## src/rtl/counter_mon_pkg.sv

```systemverilog
// counter_mon_pkg: shared relation encoding, FSM states and data width for the counter monitor
package counter_mon_pkg;
  localparam int DW = 32;
  typedef enum logic [1:0] {EQ = 2'd0, LT = 2'd1, GT = 2'd2} rel_t;
  typedef enum logic [1:0] {IDLE = 2'd0, S_LT = 2'd1, S_LTGT = 2'd2} state_t;
endpackage

```

## src/rtl/counter_monitor_if.sv

```systemverilog
// counter_monitor_if: sample inputs and monitor results bundled between driver and monitor
interface counter_monitor_if
  import counter_mon_pkg::*;
#(
  parameter int CNT_W = 16,
  parameter int ZZ_W  = 8
);
  logic             clear;
  logic             sample_en;
  logic [DW-1:0]    c1;
  logic [DW-1:0]    c2;
  rel_t             rel;
  logic [CNT_W-1:0] cross_cnt;
  logic             zigzag;
  logic [ZZ_W-1:0]  zz_cnt;
  logic [DW-1:0]    max_gap;
  modport master (output clear, sample_en, c1, c2, input rel, cross_cnt, zigzag, zz_cnt, max_gap);
  modport slave  (input clear, sample_en, c1, c2, output rel, cross_cnt, zigzag, zz_cnt, max_gap);
endinterface

```

## src/rtl/counter_rel_cmp.sv

```systemverilog
// counter_rel_cmp: unsigned relation and absolute difference of two counter values
module counter_rel_cmp
  import counter_mon_pkg::*;
(
  input  logic [DW-1:0] c1_i,
  input  logic [DW-1:0] c2_i,
  output rel_t          rel_o,
  output logic [DW-1:0] gap_o
);
  assign rel_o = (c1_i < c2_i) ? LT : (c1_i > c2_i) ? GT : EQ;
  assign gap_o = (c1_i >= c2_i) ? c1_i - c2_i : c2_i - c1_i;
endmodule

```

## src/rtl/counter_monitor.sv

```systemverilog
// counter_monitor: tracks relation, crossings, LT-GT-LT zigzags and peak gap of two counters
module counter_monitor
  import counter_mon_pkg::*;
#(
  parameter int CNT_W = 16,
  parameter int ZZ_W  = 8
)(
  input logic              clk,
  input logic              rst,
  counter_monitor_if.slave bus
);
  rel_t             rel_n, rel_q, rel_d;
  logic [DW-1:0]    gap, max_q, max_d;
  state_t           state_q, state_d;
  logic [CNT_W-1:0] cross_q, cross_d;
  logic [ZZ_W-1:0]  zz_q, zz_d;
  logic             zig_q, zig_d, crossing, zig_hit;

  counter_rel_cmp u_cmp (.c1_i(bus.c1), .c2_i(bus.c2), .rel_o(rel_n), .gap_o(gap));

  always_comb begin
    crossing = (rel_q == LT && rel_n == GT) || (rel_q == GT && rel_n == LT);
    zig_hit  = state_q == S_LTGT && rel_n == LT;
    state_d  = state_q;
    rel_d    = rel_q;
    cross_d  = cross_q;
    zz_d     = zz_q;
    zig_d    = 1'b0;
    max_d    = max_q;
    if (bus.clear) begin
      state_d = IDLE;
      rel_d   = EQ;
      cross_d = '0;
      zz_d    = '0;
      max_d   = '0;
    end else if (bus.sample_en) begin
      rel_d   = rel_n;
      cross_d = (crossing && !(&cross_q)) ? cross_q + 1'b1 : cross_q;
      zz_d    = (zig_hit && !(&zz_q)) ? zz_q + 1'b1 : zz_q;
      zig_d   = zig_hit;
      max_d   = (gap > max_q) ? gap : max_q;
      // any LT restarts the pattern, so overlapping zigzags share their trailing LT
      state_d = (rel_n == LT) ? S_LT : (state_q == S_LT && rel_n == GT) ? S_LTGT : IDLE;
    end
  end

  always_ff @(posedge clk or posedge rst) begin
    if (rst) begin
      state_q <= IDLE;
      rel_q   <= EQ;
      cross_q <= '0;
      zz_q    <= '0;
      zig_q   <= 1'b0;
      max_q   <= '0;
    end else begin
      state_q <= state_d;
      rel_q   <= rel_d;
      cross_q <= cross_d;
      zz_q    <= zz_d;
      zig_q   <= zig_d;
      max_q   <= max_d;
    end
  end

  assign bus.rel       = rel_q;
  assign bus.cross_cnt = cross_q;
  assign bus.zigzag    = zig_q;
  assign bus.zz_cnt    = zz_q;
  assign bus.max_gap   = max_q;
endmodule

```

## src/flat_wrapper.sv

```systemverilog
// flat-port wrapper written by rule: the top's interface ports become plain ports
module counter_monitor_flat import counter_mon_pkg::*;
#(
  parameter int CNT_W = 16,
  parameter int ZZ_W  = 8
)
  (clk, rst, bus_clear, bus_sample_en, bus_c1, bus_c2, bus_rel, bus_cross_cnt, bus_zigzag, bus_zz_cnt, bus_max_gap);
  counter_monitor_if #(.CNT_W(CNT_W), .ZZ_W(ZZ_W)) bus_i ();
  input logic clk;
  input logic rst;
  input wire logic [$bits(bus_i.clear)-1:0] bus_clear;
  input wire logic [$bits(bus_i.sample_en)-1:0] bus_sample_en;
  input wire logic [$bits(bus_i.c1)-1:0] bus_c1;
  input wire logic [$bits(bus_i.c2)-1:0] bus_c2;
  output wire logic [$bits(bus_i.rel)-1:0] bus_rel;
  output wire logic [$bits(bus_i.cross_cnt)-1:0] bus_cross_cnt;
  output wire logic [$bits(bus_i.zigzag)-1:0] bus_zigzag;
  output wire logic [$bits(bus_i.zz_cnt)-1:0] bus_zz_cnt;
  output wire logic [$bits(bus_i.max_gap)-1:0] bus_max_gap;
  assign bus_i.clear = bus_clear;
  assign bus_i.sample_en = bus_sample_en;
  assign bus_i.c1 = bus_c1;
  assign bus_i.c2 = bus_c2;
  assign bus_rel = bus_i.rel;
  assign bus_cross_cnt = bus_i.cross_cnt;
  assign bus_zigzag = bus_i.zigzag;
  assign bus_zz_cnt = bus_i.zz_cnt;
  assign bus_max_gap = bus_i.max_gap;
  counter_monitor #(.CNT_W(CNT_W), .ZZ_W(ZZ_W)) u_core (.clk(clk), .rst(rst), .bus(bus_i));
endmodule
```

## config.mk

```make
export PLATFORM = ihp-sg13g2
export DESIGN_NAME = counter_monitor_flat
export DESIGN_NICKNAME = d
export VERILOG_FILES = /design/src/rtl/counter_mon_pkg.sv /design/src/rtl/counter_monitor_if.sv /design/src/rtl/counter_rel_cmp.sv /design/src/rtl/counter_monitor.sv /design/src/flat_wrapper.sv
export SDC_FILE = /design/constraint.sdc
export NUM_CORES = 1
export LEC_CHECK = 0
export ABC_AREA = 0
export BUFFER_PORTS_ARGS = -buffer_cell sg13g2_buf_2
export CAP_MARGIN = 5
export CORE_MARGIN = 20
export CORE_UTILIZATION = 56
export DETAILED_ROUTE_END_ITERATION = 6
export PLACE_DENSITY = 0.76
export SLEW_MARGIN = 20
export SYNTH_ARGS = -nofsm -noshare
export SYNTH_HDL_FRONTEND = slang
export SYNTH_SLANG_ARGS = --single-unit
```

## constraint.sdc

```tcl
create_clock -name clk -period 3.81 [get_ports clk]
set_input_delay 0.5715 -clock clk [delete_from_list [all_inputs] [get_ports clk]]
set_output_delay 0.5715 -clock clk [all_outputs]
set_load 0.05 [all_outputs]
```

==> results.cfg <==
[status]
status = finished with violations
violations = max-fanout violations

[global_route]
grt_use_total = 0.119
antenna_found_initial = 0
grt_pass1_vias = 11600
grt_max_degree = 17
grt_pass1_wl_um = 73800
gr-total-overflow = 0

[power_and_ir_drop]
p_per_area_nw_per_um2 = 187
power_mw = 3.79
power_leakage_nw = 924
vdd_drop_max_v = 0.00456

[timing]
finalSetupViolCount = 0
min_period_ns = 3.63
slew_viol_final = 0
drv_fanout = 1
worst_pin_slew_ns = 0.428
clock.fmax_ghz = 0.275
finClkSkew_ns = 0.0107
hold_ws_ns = 0.313
finalCritPeriodShare = 0.953
slew_headroom = 0.829
final-hold-violation-count = 0

[setup_path]
path_cells = buf_2 -> nor2b_1 -> a221oi_1 -> or4_1 -> a221oi_1 -> nor3_1 -> or4_1 -> mux2_1 -> a21oi_1 -> mux2_2 -> a221oi_1 -> nand4_1 -> buf_1 -> nor4_2 -> buf_2 -> nand2b_1 -> buf_1 -> nand2b_1 -> nand4_1
path_buf_inv = 4
crit_path_end_kind = flop
cp_slowest_cell = a221oi_1
cp_common_cell = a221oi_1
cp.required_ns = 3.98
crit_arrival_ns = 3.80
cp_max_fo = 8
max_stage_delay_ns = 0.38
cp_top_family = simple AND/OR/NAND/NOR gates
setup.worst_path.class = input port to flop
crit_path_start_kind = input port

[final_layout]
fin_nets = 1856
syn_to_final_growth_pct = 4.96
stdcell_area_um2 = 20300
diodes = 0
mostFrequentLayoutCell = buf_1
layout-drive-gt1-share = 0.105
mostFrequentLayoutCells = 179 x buf_1, 149 x nor2_1, 148 x nand2_1, 144 x o21ai_1, 141 x buf_2
final_util = 0.604

[routing]
wirelength_um = 47000
route.detailed.drc = 0
vias = 12100
wl_per_cell_um = 26.3
drt_iter0_markers = 751
viasPerCell = 6.76
drt-pass1-iter-count = 5
drtAntennaViolNets = 0

[cts]
hold_buffers = 0
numCtsBuffers = 17
htree_levels = 4
cts.root.buffer_cell = buf_8
clock_latency_ns = 0.29
numClockSinks = 60
cts.path.max_buffers = 2
cts_setup_buffers = 0
clk_pin_slew_worst_paths_ns = 0.03
cts_tree = done
cts_resized = 0

[floorplanning]
die-width_um = 226
fp.dieArea_um2 = 51000
num_io_pins = 127
die_h_um = 226
design.core.area_um2 = 33600
start_util = 0.576
tapCellCount = 0
row_count = 48

[placement]
placed_area_um2 = 19500
hpwl_um = 39200
gp_congestion = 0.558
port_buffers = 126

[logic_synthesis]
syn_inst = 1672
ys_seq_area_frac = 0.152
syn_avg_cell_area_um2 = 11.6
syn_nets = 1740
netlist_area_um2 = 19300
synth_cell_types = 38
synth_seq_cells = 60
ys_warn_count = 1

[hold_path]
hp-class = flop to flop

[run]
max-cap-violations = 0
[flip-flops by register name, summed over array words and instances (netlist names)]
signal	cells
u_core.bus.cross_cnt	16
u_core.bus.zz_cnt	8
u_core.bus.max_gap	32
u_core.bus.zigzag	1
u_core.bus.rel	2
u_core.state_q	1
[per-stage QoR]
step	TNS, ns	std cells	worst slack (ns)
6_report	0	1790	0.179
2_1_floorplan	0	1672	0.458
4_1_cts	0	1786	0.148
5_1_grt	-0.0119	1790	-0.00584
3_3_place_gp	0	1765	0.0490
3_5_place_dp	-2.04	1765	-0.0999
[logic make-up (layout without fill, tap and decap cells)]
family,after synthesis,after routing,synth area share
simple gates,827,827,0.397
compound gates,337,337,0.182
buf+inv,299,417,0.150
xor+xnor,110,110,0.0825
flops,60,60,0.152
mux,39,39,0.0370
[per-layer routing]
| metal | track usage | routed length, um | vias to the layer above |
|---|---|---|---|
| Metal2 | 0.299 | 23200 | 5512 |
| Metal3 | 0.186 | 20700 | 555 |
| Metal1 | - | - | 6024 |
| Metal5 | 0 | 48 | - |
| Metal4 | 0.00378 | 3090 | 7 |
[worst paths after layout]
kind,endpoint,slack [ns],startpoint,cells past startpoint
setup / recovery,u_core.bus.max_gap[7]$_DFFE_PP0P_,0.18,bus_c1[0],19
hold / removal,u_core.state_q[1]$_DFFE_PP0P_,0.31,u_core.state_q[1]$_DFFE_PP0P_,2
setup reg to reg,u_core.bus.max_gap[7]$_DFFE_PP0P_,1.56,u_core.bus.max_gap[2]$_DFFE_PP0P_,13
hold reg to reg,u_core.state_q[1]$_DFFE_PP0P_,0.31,u_core.state_q[1]$_DFFE_PP0P_,2
max in group asynchronous,u_core.state_q[1]$_DFFE_PP0P_,2.19,rst,6
min in group asynchronous,u_core.bus.max_gap[24]$_DFFE_PP0P_,0.66,rst,2
[tightest hold or removal path: cells and delay by family, from the launching register on]
family           cells  cell delay, ns
AO/OA/AOI/OAI        1            0.06
AND/OR/NAND/NOR      1            0.04
flip-flops           1            0.18
[area by class of cell]
| cell class | count | area [um^2] |
|---|---|---|
| Multi-Input combinational cell | 1313 | 13500 |
| Clock buffer | 17 | 749 |
| Clock inverter | 4 | 21.8 |
| Inverter | 70 | 383 |
| Timing Repair Buffer | 326 | 2700 |
| Sequential cell | 60 | 2940 |
| Fill cell | 1958 | 13300 |
[where the power goes]
part / switching (mW) / internal (mW)
Sequential: 0.143 / 1.03
Combinational: 1.09 / 0.664
Clock: 0.237 / 0.630
Total: 1.47 / 2.32
[cells in the mapped netlist]
| master | count | share of area |
|---|---|---|
| nand3_1 | 61 | 0.029 |
| nor3_1 | 43 | 0.020 |
| mux2_2 | 4 | 0.0041 |
| and2_1 | 55 | 0.026 |
| xnor2_1 | 78 | 0.059 |
| nor2b_2 | 1 | 0.00066 |
| nor4_1 | 30 | 0.017 |
| a22oi_1 | 16 | 0.0090 |
| a21oi_1 | 86 | 0.040 |
| mux2_1 | 35 | 0.033 |
| or3_1 | 8 | 0.0053 |
| nor2_2 | 3 | 0.0017 |
| a221oi_1 | 55 | 0.041 |
| and3_1 | 13 | 0.0085 |
| nor2_1 | 149 | 0.056 |
| buf_4 | 24 | 0.018 |
| and4_1 | 9 | 0.0068 |
| buf_1 | 112 | 0.042 |
| buf_8 | 25 | 0.030 |
| o21ai_1 | 144 | 0.068 |
| nand4_1 | 74 | 0.042 |
| buf_16 | 4 | 0.0094 |
| nand2_1 | 148 | 0.056 |
| nand2b_1 | 95 | 0.045 |
| nor2b_1 | 54 | 0.025 |
| nor4_2 | 6 | 0.0068 |
| buf_2 | 64 | 0.030 |
| nand3b_1 | 12 | 0.0079 |
| inv_1 | 69 | 0.019 |
| a21oi_2 | 3 | 0.0023 |
| dfrbpq_1 | 60 | 0.15 |
| a21o_1 | 33 | 0.022 |
| inv_2 | 1 | 0.00038 |
| xor2_1 | 32 | 0.024 |
| nand2_2 | 1 | 0.00056 |
| or4_1 | 43 | 0.032 |
| nor3_2 | 5 | 0.0042 |
| or2_1 | 17 | 0.0080 |
No activity file was read; power rests on OpenSTA's default activity.
